<file path="config.mk">
export PLATFORM = ihp-sg13g2
export DESIGN_NAME = pipe_issue_ctrl
export DESIGN_NICKNAME = d
export VERILOG_FILES = /design/src/rtl/pipe_issue_ctrl_pkg.sv /design/src/rtl/pipe_issue_ctrl_stall_counter.sv /design/src/rtl/pipe_issue_ctrl.sv
export SDC_FILE = /design/constraint.sdc
export NUM_CORES = 1
export LEC_CHECK = 0
export BUFFER_PORTS_ARGS = -buffer_cell sg13g2_buf_2
export CAP_MARGIN = 10
export CORE_UTILIZATION = 53
export CTS_BUF_LIST = sg13g2_buf_4 sg13g2_buf_8 sg13g2_buf_16
export DETAILED_ROUTE_END_ITERATION = 7
export PLACE_DENSITY = 0.89
export SLEW_MARGIN = 0
export SYNTH_ARGS = -nofsm -noshare
export SYNTH_HDL_FRONTEND = slang
export SYNTH_SLANG_ARGS = --single-unit
</file>
<file path="constraint.sdc">
create_clock -name Clk -period 1.7 [get_ports Clk]
set_clock_uncertainty 0.15 [all_clocks]
set_input_delay 0.425 -clock Clk [delete_from_list [all_inputs] [get_ports Clk]]
set_output_delay 0.425 -clock Clk [all_outputs]
set_load 0.02 [all_outputs]
</file>
<file path="src/rtl/pipe_issue_ctrl_pkg.sv">
// Shared definitions for the IF-ID-EX-WB issue controller of the 8-bit, 8-register core.
package pipe_issue_ctrl_pkg;
  typedef enum logic [1:0] {
    RUN     = 2'd0,
    MC_BUSY = 2'd1,
    MC_LAST = 2'd2
  } state_e;

  localparam int REG_W  = 3;
  localparam int DATA_W = 8;
endpackage

</file>
<file path="src/rtl/pipe_issue_ctrl_stall_counter.sv">
// Saturating event counter; advances once per enabled cycle and sticks at all-ones.
module pipe_issue_ctrl_stall_counter #(
  parameter int CNT_W = 16
) (
  input  logic             Clk,
  input  logic             Reset,
  input  logic             en,
  output logic [CNT_W-1:0] cnt
);
  logic [CNT_W-1:0] cnt_q, cnt_d;

  always_comb begin
    cnt_d = cnt_q;
    if (en && !(&cnt_q)) cnt_d = cnt_q + 1'b1;
  end

  always_ff @(posedge Clk or negedge Reset) begin
    if (!Reset) cnt_q <= '0;
    else        cnt_q <= cnt_d;
  end

  assign cnt = cnt_q;
endmodule

</file>
<file path="src/rtl/pipe_issue_ctrl.sv">
// Issue sequencing for the ID/EX and EX/WB registers: multi-cycle EX stall FSM,
// flush/hold overrides, WB->EX operand forwarding and a stall-cycle counter.
module pipe_issue_ctrl
  import pipe_issue_ctrl_pkg::*;
#(
  parameter int MC_LAT = 4,
  parameter int CNT_W  = 16
) (
  input  logic             Clk,
  input  logic             Reset,
  input  logic             Hold,
  input  logic             Flush,
  input  logic             Ex_Multi,
  input  logic [REG_W-1:0] Ex_Rs1,
  input  logic [REG_W-1:0] Ex_Rs2,
  input  logic             Wb_RegWrite,
  input  logic [REG_W-1:0] Wb_Rd,
  output logic             Stall,
  output logic             ID_EX_En,
  output logic             ID_EX_Bubble,
  output logic             EX_WB_En,
  output logic             EX_WB_Bubble,
  output logic             Mc_Start,
  output logic             Mc_Result_Sel,
  output logic             Fwd_Sel1,
  output logic             Fwd_Sel2,
  output logic [CNT_W-1:0] Stall_Cnt
);
  // Start cycle and MC_LAST each take one EX cycle; MC_BUSY covers the rest.
  localparam logic [3:0] MC_INIT = 4'(MC_LAT - 2);

  state_e     state_q, state_d;
  logic [3:0] cnt_q, cnt_d;
  logic       wb_live_q, wb_live_d;
  logic       fwd_ok;

  always_ff @(posedge Clk or negedge Reset) begin
    if (!Reset) begin
      state_q   <= RUN;
      cnt_q     <= '0;
      wb_live_q <= 1'b0;
    end else begin
      state_q   <= state_d;
      cnt_q     <= cnt_d;
      wb_live_q <= wb_live_d;
    end
  end

  always_comb begin
    state_d = state_q;
    cnt_d   = cnt_q;
    if (Flush) begin
      state_d = RUN;
      cnt_d   = '0;
    end else if (!Hold) begin
      case (state_q)
        RUN: if (Ex_Multi) begin
          if (MC_LAT > 2) begin
            state_d = MC_BUSY;
            cnt_d   = MC_INIT;
          end else begin
            state_d = MC_LAST;
          end
        end
        MC_BUSY: begin
          cnt_d = cnt_q - 4'd1;
          if (cnt_q == 4'd1) state_d = MC_LAST;
        end
        MC_LAST: state_d = RUN;
        default: begin
          state_d = RUN;
          cnt_d   = '0;
        end
      endcase
    end
  end

  always_comb begin
    Stall         = 1'b0;
    ID_EX_En      = 1'b1;
    ID_EX_Bubble  = 1'b0;
    EX_WB_En      = 1'b1;
    EX_WB_Bubble  = 1'b0;
    Mc_Start      = 1'b0;
    Mc_Result_Sel = 1'b0;
    fwd_ok        = 1'b0;
    case (state_q)
      RUN: begin
        fwd_ok = 1'b1;
        if (Ex_Multi) begin
          Mc_Start     = 1'b1;
          Stall        = 1'b1;
          ID_EX_En     = 1'b0;
          EX_WB_Bubble = 1'b1;
        end
      end
      MC_BUSY: begin
        Stall        = 1'b1;
        ID_EX_En     = 1'b0;
        EX_WB_Bubble = 1'b1;
      end
      MC_LAST: begin
        Mc_Result_Sel = 1'b1;
        fwd_ok        = wb_live_q;
      end
      default: ;
    endcase
    // A flushed multi-cycle op, at any point of its EX residency, never writes back.
    if (Flush) begin
      Stall         = 1'b0;
      ID_EX_En      = 1'b1;
      ID_EX_Bubble  = 1'b1;
      EX_WB_En      = 1'b1;
      EX_WB_Bubble  = EX_WB_Bubble || (state_q == MC_LAST);
      Mc_Start      = 1'b0;
      Mc_Result_Sel = 1'b0;
    end else if (Hold) begin
      Stall         = 1'b1;
      ID_EX_En      = 1'b0;
      EX_WB_En      = 1'b0;
      Mc_Start      = 1'b0;
      Mc_Result_Sel = 1'b0;
    end
  end

  // Tracks whether EX/WB currently holds a real instruction or a bubble.
  always_comb begin
    wb_live_d = wb_live_q;
    if (EX_WB_En) wb_live_d = !EX_WB_Bubble;
  end

  assign Fwd_Sel1 = Wb_RegWrite && (Wb_Rd == Ex_Rs1) && fwd_ok;
  assign Fwd_Sel2 = Wb_RegWrite && (Wb_Rd == Ex_Rs2) && fwd_ok;

  pipe_issue_ctrl_stall_counter #(.CNT_W(CNT_W)) u_stall_cnt (
    .Clk   (Clk),
    .Reset (Reset),
    .en    (Stall),
    .cnt   (Stall_Cnt)
  );
endmodule

</file>
<file path="ihp-sg13g2_excerpts/config.mk">
# From ihp-sg13g2/config.mk (excerpt)
# The design's config.mk overrides what is set with ?=.
export DONT_USE_CELLS += \
sg13g2_lgcp_1 \
sg13g2_sighold \
sg13g2_slgcp_1 \
sg13g2_dfrbp_2
export IO_PLACER_V ?= Metal2
export IO_PLACER_H ?= Metal3
export CORE_MARGIN ?= 17.5
export PLACE_DENSITY ?= 0.65
export MIN_ROUTING_LAYER    ?= Metal2
export MAX_ROUTING_LAYER    ?= Metal5
</file>
<file path="ihp-sg13g2_excerpts/tech.lef">
# From ihp-sg13g2/lef/sg13g2_tech.lef (excerpt)
LAYER Metal2
  TYPE ROUTING ;
  DIRECTION VERTICAL ;
  PITCH 0.48 ;
  WIDTH 0.20 ;
END Metal2
LAYER Metal3
  TYPE ROUTING ;
  DIRECTION HORIZONTAL ;
  PITCH 0.42 ;
  WIDTH 0.20 ;
END Metal3
LAYER Metal4
  TYPE ROUTING ;
  DIRECTION VERTICAL ;
  PITCH 0.48 ;
  WIDTH 0.20 ;
END Metal4
LAYER Metal5
  TYPE ROUTING ;
  DIRECTION HORIZONTAL ;
  PITCH 0.42 ;
  WIDTH 0.20 ;
END Metal5
# From ihp-sg13g2/lef/sg13g2_stdcell.lef (excerpt)
SITE CoreSite
  CLASS CORE ;
  SIZE 0.48 BY 3.78 ;
END CoreSite
</file>
<file path="ihp-sg13g2_excerpts/setRC.tcl">
# From ihp-sg13g2/setRC.tcl (excerpt)
# Resistance in kohm and capacitance in pF, per um of wire. Final timing uses extracted values instead.
set_layer_rc -layer Metal2 -resistance 2.53519E-03 -capacitance 1.69121E-04
set_layer_rc -layer Metal3 -resistance 1.54329E-03 -capacitance 1.82832E-04
set_layer_rc -layer Metal4 -resistance 6.31424E-04 -capacitance 1.66454E-04
set_layer_rc -layer Metal5 -resistance 6.84051E-04 -capacitance 8.57431E-05
set_wire_rc -signal -resistance 2.07259E-03 -capacitance 1.73072E-04
set_wire_rc -clock -resistance 2.48603E-03 -capacitance 1.44812E-04
</file>
<file path="ihp-sg13g2_excerpts/cells.lib">
/* Excerpt of the cell library that the flow read, with its values unchanged. Cells: for some kinds
   of gate, the type with the most instances after synthesis (run 1). Some cells of the worst setup
   path after synthesis (run 1) are included. Delay tables are given for some arcs of that path, cut
   to the rows and columns near its slews and loads. Where several tables fit an arc's edges, the
   slowest sets its delay; tables that set no delay on this path are left out. Everything else is
   left out. */
/* ihp-sg13g2/lib/sg13g2_stdcell_typ_1p20V_25C.lib */
library (sg13g2_stdcell_typ_1p20V_25C) {
  delay_model : table_lookup;
  capacitive_load_unit (1,pf);
  leakage_power_unit : "1pW";
  time_unit : "1ns";
  voltage_unit : "1V";
  nom_temperature : 25;
  nom_voltage : 1.2;
  operating_conditions (sg13g2_stdcell_typ_1p20V_25C) {
    process : 1;
    temperature : 25;
    voltage : 1.2;
  }
  lu_table_template (TIMING_DELAY_7x7ds1) {
    variable_1 : input_net_transition;
    variable_2 : total_output_net_capacitance;
  }
  cell (sg13g2_a21oi_1) {
    area : 9.072;
    cell_leakage_power : 114.477;
    pin (Y) {
      direction : "output";
      function : "!((A1*A2)+B1)";
      max_capacitance : 0.3;
    }
    pin (A1) {
      direction : "input";
      capacitance : 0.00301392;
    }
    pin (A2) {
      direction : "input";
      capacitance : 0.00304949;
    }
    pin (B1) {
      direction : "input";
      capacitance : 0.00287829;
    }
  }
  cell (sg13g2_dfrbpq_1) {
    area : 48.9888;
    cell_leakage_power : 510.516;
    pin (Q) {
      direction : "output";
      function : "IQ";
      max_capacitance : 0.3;
    }
    pin (CLK) {
      direction : "input";
      capacitance : 0.00276968;
    }
    pin (D) {
      direction : "input";
      capacitance : 0.00141962;
    }
    pin (RESET_B) {
      direction : "input";
      capacitance : 0.00508666;
    }
    ff (IQ,IQN) {
      clear : "RESET_B'";
      clocked_on : "CLK";
      next_state : "D";
    }
  }
  cell (sg13g2_nand2_1) {
    area : 7.2576;
    cell_leakage_power : 81.2456;
    pin (Y) {
      direction : "output";
      function : "!(A*B)";
      max_capacitance : 0.3;
    }
    pin (A) {
      direction : "input";
      capacitance : 0.00288593;
    }
    pin (B) {
      direction : "input";
      capacitance : 0.00297812;
    }
  }
  cell (sg13g2_nor2b_1) {
    area : 9.072;
    pin (Y) {
      direction : "output";
      function : "!(A+!B_N)";
      max_capacitance : 0.3;
      timing () {
        related_pin : "B_N";
        timing_sense : positive_unate;
        timing_type : combinational;
        cell_rise (TIMING_DELAY_7x7ds1) {
          index_1 ("0.0186, 0.0966");
          index_2 ("0.001, 0.0234");
          values ( \
            "0.0718906, 0.203199", \
            "0.105429, 0.236985" \
          );
        }
      }
    }
    pin (A) {
      direction : "input";
      capacitance : 0.00292348;
    }
    pin (B_N) {
      direction : "input";
      capacitance : 0.00226593;
    }
  }
  cell (sg13g2_nor4_1) {
    area : 10.8864;
    pin (Y) {
      direction : "output";
      function : "!(A+B+C+D)";
      max_capacitance : 0.3;
      timing () {
        related_pin : "A";
        timing_sense : negative_unate;
        timing_type : combinational;
        cell_rise (TIMING_DELAY_7x7ds1) {
          index_1 ("0.0186, 0.0966");
          index_2 ("0.001, 0.0234");
          values ( \
            "0.11587, 0.382602", \
            "0.141161, 0.408673" \
          );
        }
      }
    }
    pin (A) {
      direction : "input";
      capacitance : 0.00298675;
    }
    pin (B) {
      direction : "input";
      capacitance : 0.003003;
    }
    pin (C) {
      direction : "input";
      capacitance : 0.00297233;
    }
    pin (D) {
      direction : "input";
      capacitance : 0.00283259;
    }
  }
  cell (sg13g2_o21ai_1) {
    area : 9.072;
    cell_leakage_power : 126.64;
    pin (Y) {
      direction : "output";
      function : "!((A1+A2)*B1)";
      max_capacitance : 0.3;
      timing () {
        related_pin : "B1";
        timing_sense : negative_unate;
        timing_type : combinational;
        when : "(!A1 * A2)";
        cell_fall (TIMING_DELAY_7x7ds1) {
          index_1 ("0.0186, 0.0966, 0.174");
          index_2 ("0.001, 0.0234");
          values ( \
            "0.0305325, 0.125421", \
            "0.0513187, 0.164905", \
            "0.0623565, 0.198658" \
          );
        }
      }
    }
    pin (A1) {
      direction : "input";
      capacitance : 0.00337155;
    }
    pin (A2) {
      direction : "input";
      capacitance : 0.0033406;
    }
    pin (B1) {
      direction : "input";
      capacitance : 0.00320963;
    }
  }
}
</file>
=== Cells and area after synthesis (run 1), for the excerpt's cell types ===
{| class="wikitable"
|+ Cells by type
! cell !! number !! area of all instances (um2)
|-
| dfrbpq_1 || 23 || 1,126.7
|-
| a21oi_1 || 13 || 117.9
|-
| nand2_1 || 13 || 94.3
|-
| o21ai_1 || 10 || 90.7
|-
| nor4_1 || 7 || 76.2
|-
| nor2b_1 || 2 || 18.1
|-
| other types (23) || 88 || 981.5
|-
| total || 156 || 2,505.6
|}

=== Cell delays on the worst setup path before layout (run 1) ===
OpenSTA, ideal clock, no wires.

* Path kind: input port to output port
* Arrival at the input port: 0.4250 ns

{| class="wikitable"
|+ Arcs
! cell !! pins !! transitions !! input transition (ns) !! fanout !! load (pF) !! arc delay (ns)
|-
| nor2b_1 || B_N to Y || rise to rise || 0.0000 || 1 || 0.0033 || 0.0774
|-
| o21ai_1 || B1 to Y || rise to fall || 0.0475 || 2 || 0.0058 || 0.0599
|-
| nor4_1 || A to Y || fall to rise || 0.0577 || 1 || 0.0200 || 0.3551
|}

* Arrival: 0.9174 ns
* Required time: 1.1250 ns
* Path slack: 0.2076 ns

==> results.tsv, run 1 <==
stage	metric	value	unit
status	outcome	complete, no violations	
setup_path	RR Startpoint	u_stall_cnt.cnt[10]$_DFFE_PN0P_	
cts	Clock Latency Late Sink	0.18	ns
sta	Worst-Margin Slew	0.327	ns
floorplan	Tapcells	0	
synth	area leader, netlist	dfrbpq_1	
cells_and_area	Cell Count, Final, Fillers Out	205	
sta	Final Slew Violations	0	
synth	Post-Synthesis Cells	156	
synth	share of the yosys chip area belonging to registers	45.0	%
sta	unrepaired setup endpoints after global routing	false	
floorplan	Initial Util	57.2	%
synth	syn_nets	171	
synth	synth unique cells	29	
synth	Synth Cell Area	2510	µm²
cts	# clock sinks	23	
floorplan	Cell Rows	17	
pwr	LEAKAGE	103	nW
setup_path	critical path type	input pin to output port	
global_routing	vias in the first global route	1269	
floorplan	Die ar.	10800	µm²
cts	clock buffer count from CTS	5	
cells_and_area	Filler cells	231	
pwr	VDD IR max	4.08	mV
sta	Tmin final	1.58	ns
cts	root buffer cell	buf_4	
setup_path	Setup crit end kind	output port	
synth	Syn Area/Cell	16.1	µm²
sta	final clock period utilization by the worst path	92.9	%
routing	vias per inst	6.58	
global_routing	largest net degree at the start of global routing	9	
floorplan	Core Area	4380	µm²
routing	Routed WL	5180	µm
cells_and_area	share of layout cells above drive strength 1	23.9	%
cts	number of gates resized after cts	0	
cts	clock transition at the registers of the reported paths	0.04	ns
setup_path	CP max FO	5	
floorplan	IO Count	40	
setup_path	Worst Setup SP	Ex_Multi	
cts	Max clock buf depth	2	
cts	# Post-CTS Setup Buffers	0	
cts	Hold-fix buffers, CTS	0	
global_routing	first-pass GRT wire length	8290	µm
floorplan	Die X	104	µm
cells_and_area	Nets	221	
routing	WL/cell	25.3	µm
placed_design	placed cell count	199	
global_routing	initial antenna violation count	0	
global_routing	Global Route Usage Sum	6.96	%
cts	CTS tree	built	
synth	Syn. warnings	1	
routing	DR pass1 iterations	4	
sta	Peak Freq	633	MHz
routing	DR iter-0 viols	89	
setup_path	Critical Path AT	1.00	ns
synth	synth top area cells	dfrbpq_1, mux2_1, a21oi_1	
setup_path	WP data required	1.12	ns
worst_hold_path	hold path start	u_stall_cnt.cnt[1]$_DFFE_PN0P_	
floorplan	Die Ht	104	µm
synth	Yosys top cell area share	45.0	%
cells_and_area	Area Overhead vs Synth	16.8	%
worst_hold_path	Tightest Hold Check Type	flip-flop to flip-flop	
sta	max-fanout violation count	0	
cts	H-tree depth	2	
sta	setup TNS	0	ns
synth	number of synthesized register bits	23	
pwr	PwrDens	485	nW/µm²
cells_and_area	antenna fix cells	0	
synth	count leader, synth	dfrbpq_1	
routing	DR DRC count	0	
placed_design	HPWL Detailed	4300	µm
global_routing	GRT Residual Overflow	0	
synth	Primary FF master, synth	dfrbpq_1	
setup_path	CP Launch Type	input pin	
placed_design	IO buf count	39	
sta	Setup Viol. Count Final	0	
placed_design	RePlAce Congestion	0.497	
routing	post-route antenna net violation count	0	
synth	top cells by count, synth	dfrbpq_1, a21oi_1, nand2_1	
sta	Final Hold Vio Count	0	
sta	relative slew slack	87.0	%
job	Max-Cap Viols	0	
routing	routed vias	1348	
[final timing paths]
check | end | cells after the start | slack (ns)
worst max-delay path | Stall | 5 | 0.12
worst min-delay path | u_stall_cnt.cnt[1]$_DFFE_PN0P_ | 2 | 0.16
worst max register to register | u_stall_cnt.cnt[14]$_DFFE_PN0P_ | 4 | 0.36
worst min register to register | u_stall_cnt.cnt[1]$_DFFE_PN0P_ | 2 | 0.16
max in group asynchronous | cnt_q[0]$_DFFE_PN0P_ | 2 | 0.84
min in group asynchronous | cnt_q[1]$_DFFE_PN0P_ | 2 | 0.50
[layer usage]
layer | share of wire, % | vias up | GRT usage [%] | routed length (µm)
Metal1 | - | 678 | - | -
Metal2 | 54 | 594 | 20.0 | 2790
Metal3 | 38 | 76 | 8.89 | 1990
Metal4 | 7.7 | 0 | 0.546 | 399
Metal5 | 0 | - | 0 | 0
[where the power goes]
group          switching (mW)  internal, mW  total [mW]
clock network           0.108         0.110       0.218
registers              0.0709         0.843       0.913
logic                   0.168         0.122       0.289
[layout by cell type, fill, tap and decap left out, types with 4 or more instances in the layout]
cell and count:
a21oi_1 13, buf_1 9, buf_2 39, buf_4 5
dfrbpq_1 23, inv_1 11, mux2_1 8, nand2_1 13
nand3_1 10, nand4_1 6, nor2_1 10, nor3_1 5
nor4_1 7, o21ai_1 10, or2_1 4, xor2_1 7
[critical path: stages]
cell     delay [ns]
buf_2          0.08
or2_1          0.11
a22oi_1        0.22
inv_4          0.07
buf_2          0.11
[metrics by stage]
step / cell area [µm²] / power (mW) / utilization (%) / setup WS [ns] / hold slack [ns]
finish: 2930 / 1.42 / 66.8 / 0.121 / 0.165
global route: 2930 / 1.48 / 66.8 / 0.0575 / 0.182
CTS: 2930 / 1.43 / 66.8 / 0.107 / 0.165
detailed placement: 2850 / 1.21 / 65.0 / 0.108 / 0.154
global placement: 2850 / 1.20 / 65.0 / 0.122 / 0.147
floorplan: 2510 / 1.09 / - / 0.208 / 0.133
[sequential cells by signal (all words and copies together), names as in the netlist]
register / flops
cnt_q: 4
wb_live_q: 1
u_stall_cnt.cnt: 16
state_q: 2
[final cells by class]
cell class                      count  area (µm²)  area share, %
Clock buffer                        5        72.6           2.48
Timing Repair Buffer               48         419           14.3
Multi-Input combinational cell    117        1240           42.3
Sequential cell                    23        1130           38.5
Inverter                           11        65.3           2.23
Clock inverter                      1        5.44          0.186
[cells by family after synthesis]
logic type	count (synthesis)	share of synthesized area, %
buffers and inverters	16	5.65
muxes	9	6.59
AOI/OAI and AO/OA	30	11.7
xor gates and xnor gates	8	4.63
and+or+nand+nor	70	26.4
DFF	23	45.0
Note: power is estimated with default switching activity, not from simulation.
==> inputs of run 2 (changes only) <==
- ABC_AREA: default -> 1
- PLACE_DENSITY: 0.89 -> 0.9
==> run 2 against run 1 <==
  * The run now ends with setup timing unresolved
  * Wire length increased by 2.9%
  * Final cell count increased by 23%
  * Sequential power rose by 6.9%
  * Worst setup slack worse by 0.17 ns
  * Clock power grew 6%
  * Highest routed layer unchanged
==> results.tsv, run 2 <==
stage	metric	value	unit	change
cells_and_area	final core occ	73.8	%	+7.0 points
sta	final clock period utilization by the worst path	103	%	+9.8 points
global_routing	Global Route Usage Sum	6.76	%	-0.20 points
routing	DR pass1 iterations	4		unchanged
setup_path	RR Startpoint	u_stall_cnt.cnt[0]$_DFFE_PN0P_		
cts	CTS tree	built		
synth	count leader, synth	nand2_1		
floorplan	Die Ht	103	µm	-0.60%
cells_and_area	commonest cells after routing, fill and taps aside	buf_2, buf_1, nand2_1		
cells_and_area	commonest non-fill, non-tap cell in the layout	buf_2		
synth	share of the yosys chip area belonging to registers	45.8	%	+0.83 points
cts	Max clock buf depth	2		unchanged
setup_path	CP Launch Type	flip-flop		
sta	max-fanout violation count	0		unchanged
synth	XOR/XNOR Fraction of Synth Area	8.85	%	+4.2 points
global_routing	GR Layer Usage Metal4	0.184	%	-0.36 points
routing	WL/cell	21.1	µm	-17%
synth	number of synthesized register bits	23		unchanged
routing	vias per inst	5.55		-16%
synth	Synth Cell Area	2460	µm²	-1.8%
status	violated checks	setup timing		
synth	main combinational cell family by area after synthesis	simple AND/OR/NAND/NOR gates		
sta	Hold Slack	0.162	ns	-0.00318 ns
synth	syn_nets	185		+8.2%
global_routing	GR peak layer	Metal2		
worst_hold_path	Tightest Hold Check Type	flip-flop to flip-flop		
setup_path	worst setup path end	u_stall_cnt.cnt[8]$_DFFE_PN0P_		
setup_path	Worst Setup SP	u_stall_cnt.cnt[0]$_DFFE_PN0P_		
synth	synth top area cells	dfrbpq_1, nand2_1, nand3_1		
placed_design	RePlAce Congestion	0.491		-1.2%
job	Max-Cap Viols	0		unchanged
pwr	VDD IR max	6.99	mV	+72%
pwr	clock power share	13.6	%	-1.7 points
setup_path	CP max FO	4		-1
sta	final worst-path setup slack	-0.0455	ns	-0.166 ns
setup_path	WP data required	1.62	ns	+0.50 ns
cells_and_area	Cell Count, Final, Fillers Out	253		+23%
cts	clock transition at the registers of the reported paths	0.05	ns	about the same
cells_and_area	max reg flops	16		unchanged
setup_path	Critical Path AT	1.67	ns	+0.67 ns
floorplan	Core Area	4350	µm²	-0.70%
synth	post-synthesis compound-gate area fraction	8.18	%	-3.5 points
placed_design	IO buf count	39		unchanged
cts	root buffer cell	buf_4		
floorplan	Tapcells	0		unchanged
global_routing	largest net degree at the start of global routing	9		unchanged
setup_path	Setup crit end kind	flip-flop		
global_routing	GRT Residual Overflow	0		unchanged
routing	DR iter-0 viols	77		-13%
cts	# clock sinks	23		unchanged
setup_path	R2R Path End	u_stall_cnt.cnt[8]$_DFFE_PN0P_		
global_routing	initial antenna violation count	0		unchanged
global_routing	vias in the first global route	1286		+1.3%
setup_path	cell depth of the worst setup path	12		+7
setup_path	Worst R2R Setup Slack	-0.05	ns	-0.41 ns
routing	post-route antenna net violation count	0		unchanged
sta	Peak Freq	573	MHz	-9.5%
sta	setup TNS	-0.269	ns	-0.269 ns
sta	Worst-Margin Slew	0.210	ns	-0.117 ns
synth	Syn. warnings	1		unchanged
placed_design	HPWL Detailed	4050	µm	-5.8%
setup_path	Critical-path top delay cell	dfrbpq_2		
synth	Post-Synthesis Cells	170		+9.0%
global_routing	first-pass GRT wire length	8070	µm	-2.7%
sta	Setup Viol. Count Final	12		+12
sta	Tmin final	1.75	ns	+0.166 ns
synth	multiplexer share of the synthesized area	0	%	-6.6 points
synth	Yosys top cell area share	45.8	%	+0.83 points
setup_path	delay-heaviest family, CP	simple AND/OR/NAND/NOR gates		
cells_and_area	Nets	267		+21%
global_routing	Metal3 usage	9.51	%	+0.62 points
placed_design	placed cell count	225		+13%
pwr	PwrDens	525	nW/µm²	+8.1%
setup_path	count of buffer and inverter cells on the critical path	3		unchanged
synth	Primary FF master, synth	dfrbpq_1		
pwr	internal power	1.22	mW	+13%
routing	DR DRC count	0		unchanged
cells_and_area	Area Overhead vs Synth	30.5	%	
cells_and_area	antenna fix cells	0		unchanged
cts	Clock Latency Late Sink	0.19	ns	about the same
synth	Syn Area/Cell	14.5	µm²	-9.9%
cells_and_area	share of layout cells above drive strength 1	26.9	%	+3.0 points
sta	relative slew slack	91.6	%	+4.7 points
floorplan	Die ar.	10600	µm²	-1.2%
routing	routed vias	1404		+4.2%
cts	H-tree depth	2		unchanged
setup_path	slowest stage delay, CP	0.20	ns	-0.02 ns
synth	top cells by count, synth	nand2_1, inv_1, dfrbpq_1		
pwr	LEAKAGE	94.6	nW	-8.4%
status	outcome	finished with violations		
floorplan	Initial Util	56.6	%	-0.64 points
floorplan	IO Count	40		unchanged
setup_path	cells along the critical path	nand2_2 > nor3_2 > nand4_1 > buf_2 > nor3_2 > nand3_1 > nor3_2 > nand3_1 > buf_2 > buf_2 > nand3_1 > nand2_1		
sta	Final Slew Violations	0		unchanged
routing	Routed WL	5330	µm	+2.9%
cts	clock buffer count from CTS	5		unchanged
floorplan	Die X	103	µm	-0.60%
pwr	NetSw	465	µW	+35%
setup_path	worst reg-to-reg path cell count	12		+8
floorplan	Cell Rows	17		unchanged
pwr	Sw Ratio	27.6	%	+3.3 points
synth	synth unique cells	23		-21%
cts	Hold-fix buffers, CTS	0		unchanged
synth	area leader, netlist	dfrbpq_1		
global_routing	Metal2 GRT Util	18.6	%	-1.4 points
sta	Final Hold Vio Count	0		unchanged
pwr	register share of total power	57.9	%	-6.4 points
pwr	logic gate share of total power	28.5	%	+8.1 points
synth	simple logic cell fraction of the synthesized area	29.1	%	+2.7 points
setup_path	critical path type	flip-flop to flip-flop		
sta	unrepaired setup endpoints after global routing	true		
[run 2: changes by cell type after synthesis, sizes merged, moves of 5 or more]
cell / previous run / this run
nand3: 10 / 19
nor4: 9 / 3
nor2b: 2 / 7
mux2: 9 / 0
xnor2: 1 / 6
inv: 11 / 24
nand2: 13 / 34
[run 2: routing by layer]
metal | routed length (µm) | vias up
Metal1 | - | 734
Metal2 | 3030 | 618
Metal3 | 2090 | 52
Metal4 | 203 | 0
Metal5 | 0 | -
[run 2: cell families after synthesis]
kind of cell / Yosys count
buf+inv: 29
compound gates: 21
simple gates: 82
flops: 23
xor+xnor: 15
[run 2: timing repair]
| item | in CTS | in global routing |
|---|---|---|
| gates resized for setup | 2 | 12 |
| pin swaps | 4 | 17 |
| setup endpoints to repair | 8 | 17 |
| setup buffers | 6 | 16 |
[run 2: area by class of cell]
| type | instances | area (µm²) |
|---|---|---|
| clock buffers | 5 | 72.6 |
| clock inverters | 3 | 16.3 |
| fillers | 185 | 1140 |
| inverters | 24 | 131 |
| multi-input cells | 118 | 1160 |
| flip-flops and latches | 23 | 1130 |
| repair buffers | 80 | 695 |
[run 2: worst register-to-register path, stage by stage, from the launching register on]
cell and delay (ns):
dfrbpq_2 0.20, nand2_2 0.07, nor3_2 0.12, nand4_1 0.11, buf_2 0.11, nor3_2 0.10
nand3_1 0.14, nor3_2 0.13, nand3_1 0.15, buf_2 0.14, buf_2 0.10, nand3_1 0.04
nand2_1 0.06
[run 2: worst min path at each step]
stage / start / endpoint / depth (start not counted)
2_1_floorplan: wb_live_q$_DFFE_PN0P_ / wb_live_q$_DFFE_PN0P_ / 2
3_3_place_gp: u_stall_cnt.cnt[8]$_DFFE_PN0P_ / u_stall_cnt.cnt[8]$_DFFE_PN0P_ / 2
3_5_place_dp: u_stall_cnt.cnt[3]$_DFFE_PN0P_ / u_stall_cnt.cnt[3]$_DFFE_PN0P_ / 2
4_1_cts: u_stall_cnt.cnt[3]$_DFFE_PN0P_ / u_stall_cnt.cnt[3]$_DFFE_PN0P_ / 2
5_1_grt: cnt_q[2]$_DFFE_PN0P_ / cnt_q[2]$_DFFE_PN0P_ / 2
6_report: u_stall_cnt.cnt[3]$_DFFE_PN0P_ / u_stall_cnt.cnt[3]$_DFFE_PN0P_ / 2
[run 2: power groups by stage]
stage          logic [mW]  registers, mW  clock network [mW]
4_1_cts             0.440          0.977               0.234
6_report            0.479          0.976               0.230
3_3_place_gp        0.424          0.983                   0
3_5_place_dp        0.439          0.983                   0
5_1_grt             0.529          0.987               0.258
2_1_floorplan       0.248           1.01                   0
[run 2: through the flow]
step / instance area (µm²) / setup WS (ns) / total power, mW
after floorplan: 2470 / -0.103 / 1.25
after global placement: 2910 / -0.00855 / 1.41
after detailed placement: 2910 / -0.0421 / 1.42
after CTS: 3050 / 0.00313 / 1.65
after global routing: 3210 / -0.137 / 1.77
final: 3210 / -0.0455 / 1.68
==> inputs of run 3 (changes only) <==
- CORE_UTILIZATION: 53 -> 50
- PLACE_DENSITY: 0.9 -> 0.86
==> run 3 against run 2 <==
  * The flow still finishes with violations (setup timing)
  * Power grew 1.0%
  * Non-clock buffer count shrank 13
  * Flip-flop and latch count is the same
  * Sequential power grew 0.6%
  * Die area grew 3.9%
  * Worst setup slack gained 0.038 ns
  * Final cell count shrank 5.1%
  * Critical path depth shrank 1
  * Critical path type unchanged
  * Critical endpoint is now u_stall_cnt.cnt[5]$_DFFE_PN0P_
  * Largest power group unchanged
==> results.tsv, run 3 (synthesized netlist as in run 2, its figures left out) <==
stage	metric	value	unit	change
pwr	VDD IR max	6.03	mV	-14%
sta	Setup Viol. Count Final	1		-11
routing	WL/cell	20.3	µm	-3.7%
routing	uppermost layer routed	Metal4		
status	outcome	finished with violations		
status	violated checks	setup timing		
cells_and_area	Sequential cell area	1130	µm²	unchanged
cts	Max clock buf depth	2		unchanged
job	Max-Cap Viols	0		unchanged
sta	Tmin final	1.71	ns	-0.0380 ns
sta	Final Hold Vio Count	0		unchanged
routing	post-route antenna net violation count	0		unchanged
routing	DR DRC count	0		unchanged
routing	wl on Metal2	2460	µm	-19%
sta	max-fanout violation count	0		unchanged
global_routing	Global Route Usage Sum	6.21	%	-0.55 points
cts	root buffer cell	buf_4		
cells_and_area	share of layout cells above drive strength 1	34.6	%	+7.7 points
setup_path	Critical Path AT	1.63	ns	-0.04 ns
sta	final clock period utilization by the worst path	100	%	-2.2 points
placed_design	IO buf count	39		unchanged
cts	CTS tree	built		
cells_and_area	final core occ	67.0	%	-6.8 points
cells_and_area	multi-input combinational cell area	1220	µm²	+5.0%
pwr	LEAKAGE	118	nW	+24%
floorplan	Cell Rows	18		+1
floorplan	Die X	105	µm	+1.9%
routing	DR iter-0 viols	110		+43%
cts	clock buffer count from CTS	5		unchanged
placed_design	HPWL Detailed	3670	µm	-9.5%
placed_design	Cell Area, Placed	2910	µm²	about the same
sta	relative slew slack	90.8	%	-0.80 points
cts	Hold-fix buffers, CTS	0		unchanged
routing	routed vias	1320		-6.0%
floorplan	IO Count	40		unchanged
sta	final worst-path setup slack	-0.00747	ns	+0.0380 ns
sta	Worst-Margin Slew	0.230	ns	+0.0201 ns
sta	Final Slew Violations	0		unchanged
setup_path	CP max FO	6		+2
cells_and_area	commonest cells after routing, fill and taps aside	buf_2, inv_1, buf_1		
floorplan	Tapcells	0		unchanged
setup_path	CP Launch Type	flip-flop		
cells_and_area	Nets	254		-4.9%
sta	setup TNS	-0.00747	ns	+0.262 ns
cells_and_area	post-route cell area	3170	µm²	-1.2%
cells_and_area	Filler cells	242		+31%
floorplan	Core Area	4740	µm²	+8.9%
setup_path	Setup crit end kind	flip-flop		
cells_and_area	max reg flops	16		unchanged
global_routing	first-pass GRT wire length	7600	µm	-5.8%
floorplan	Die Ht	105	µm	+1.9%
placed_design	RePlAce Congestion	0.570		+16%
sta	Peak Freq	586	MHz	+2.2%
cells_and_area	Area Overhead vs Synth	29.0	%	
cts	clock transition at the registers of the reported paths	0.04	ns	about the same
setup_path	critical path type	flip-flop to flip-flop		
cts	Clock Latency Late Sink	0.19	ns	about the same
sta	unrepaired setup endpoints after global routing	true		
global_routing	vias in the first global route	1249		-2.9%
routing	DR pass1 iterations	4		unchanged
floorplan	Die ar.	11100	µm²	+3.9%
routing	vias per inst	5.50		-0.89%
cts	H-tree depth	2		unchanged
global_routing	largest net degree at the start of global routing	9		unchanged
cells_and_area	antenna fix cells	0		unchanged
pwr	PwrDens	536	nW/µm²	+2.2%
routing	Routed WL	4870	µm	-8.7%
global_routing	GRT Residual Overflow	0		unchanged
floorplan	Initial Util	52.0	%	-4.6 points
cts	# clock sinks	23		unchanged
routing	Metal3 WL post-DR	2170	µm	+3.9%
global_routing	initial antenna violation count	0		unchanged
routing	DR WL Metal4	233	µm	+15%
worst_hold_path	Tightest Hold Check Type	flip-flop to flip-flop		
setup_path	WP data required	1.62	ns	about the same
cells_and_area	commonest non-fill, non-tap cell in the layout	buf_2		
==> run 3: changes by cell type in the layout (fill, tap and decap cells not counted), sizes merged <==
cell  before  now
buf       85   72
==> run 3: report_power, final <==
part	internal [mW]	switching [mW]
clock network	0.114	0.119
logic	0.207	0.280
registers	0.905	0.0774
==> run 3: critical path: stages, from the launching register on <==
cell and delay [ns]:
dfrbpq_2 0.21, nand2_2 0.07, nor3_2 0.11, nand4_1 0.16, nor3_2 0.11, nand3_1 0.15, nor3_2 0.14, nand3_1 0.17
nand2_2 0.11, buf_8 0.11, nand2_2 0.05, nand2_2 0.03
==> run 3: area by class of cell <==
type                    count  area share (%)
clock buffers               5            2.29
clock inverters             3           0.515
inverters                  24            4.23
multi-input cells         118            38.5
flip-flops and latches     23            35.7
repair buffers             67            18.8
==> run 3: metal layers <==
layer / up-vias / GRT usage [%]
Metal5: - / 0
Metal4: 0 / 0.268
Metal3: 35 / 9.91
Metal2: 575 / 15.4
Metal1: 710 / -
==> run 3: repair_timing <==
action | 4_1_cts | 5_1_grt
pin swaps | 1 | 7
setup buffers | 1 | 8
resized for setup | 0 | 26
hold endpoints to repair | 0 | 0
setup endpoints to repair | 1 | 17
==> run 3: through the flow <==
step	setup slack, ns	instances	hold WS [ns]	power (mW)
floorplan	-0.103	170	0.133	1.25
global placement	0.0139	223	0.138	1.40
detailed placement	0.0175	223	0.144	1.42
CTS	0.0191	232	0.163	1.66
global route	-0.108	240	0.174	1.80
finish	-0.00747	240	0.153	1.70
==> run 3: worst paths after layout <==
kind | start | to | slack (ns) | depth (start not counted)
max | u_stall_cnt.cnt[0]$_DFFE_PN0P_ | u_stall_cnt.cnt[5]$_DFFE_PN0P_ | -0.007 | 11
min | u_stall_cnt.cnt[3]$_DFFE_PN0P_ | u_stall_cnt.cnt[3]$_DFFE_PN0P_ | 0.15 | 2
max reg2reg | u_stall_cnt.cnt[0]$_DFFE_PN0P_ | u_stall_cnt.cnt[5]$_DFFE_PN0P_ | -0.007 | 11
min reg2reg | u_stall_cnt.cnt[3]$_DFFE_PN0P_ | u_stall_cnt.cnt[3]$_DFFE_PN0P_ | 0.15 | 2
max in group asynchronous | Reset | u_stall_cnt.cnt[11]$_DFFE_PN0P_ | 0.79 | 2
min in group asynchronous | Reset | u_stall_cnt.cnt[15]$_DFFE_PN0P_ | 0.31 | 1
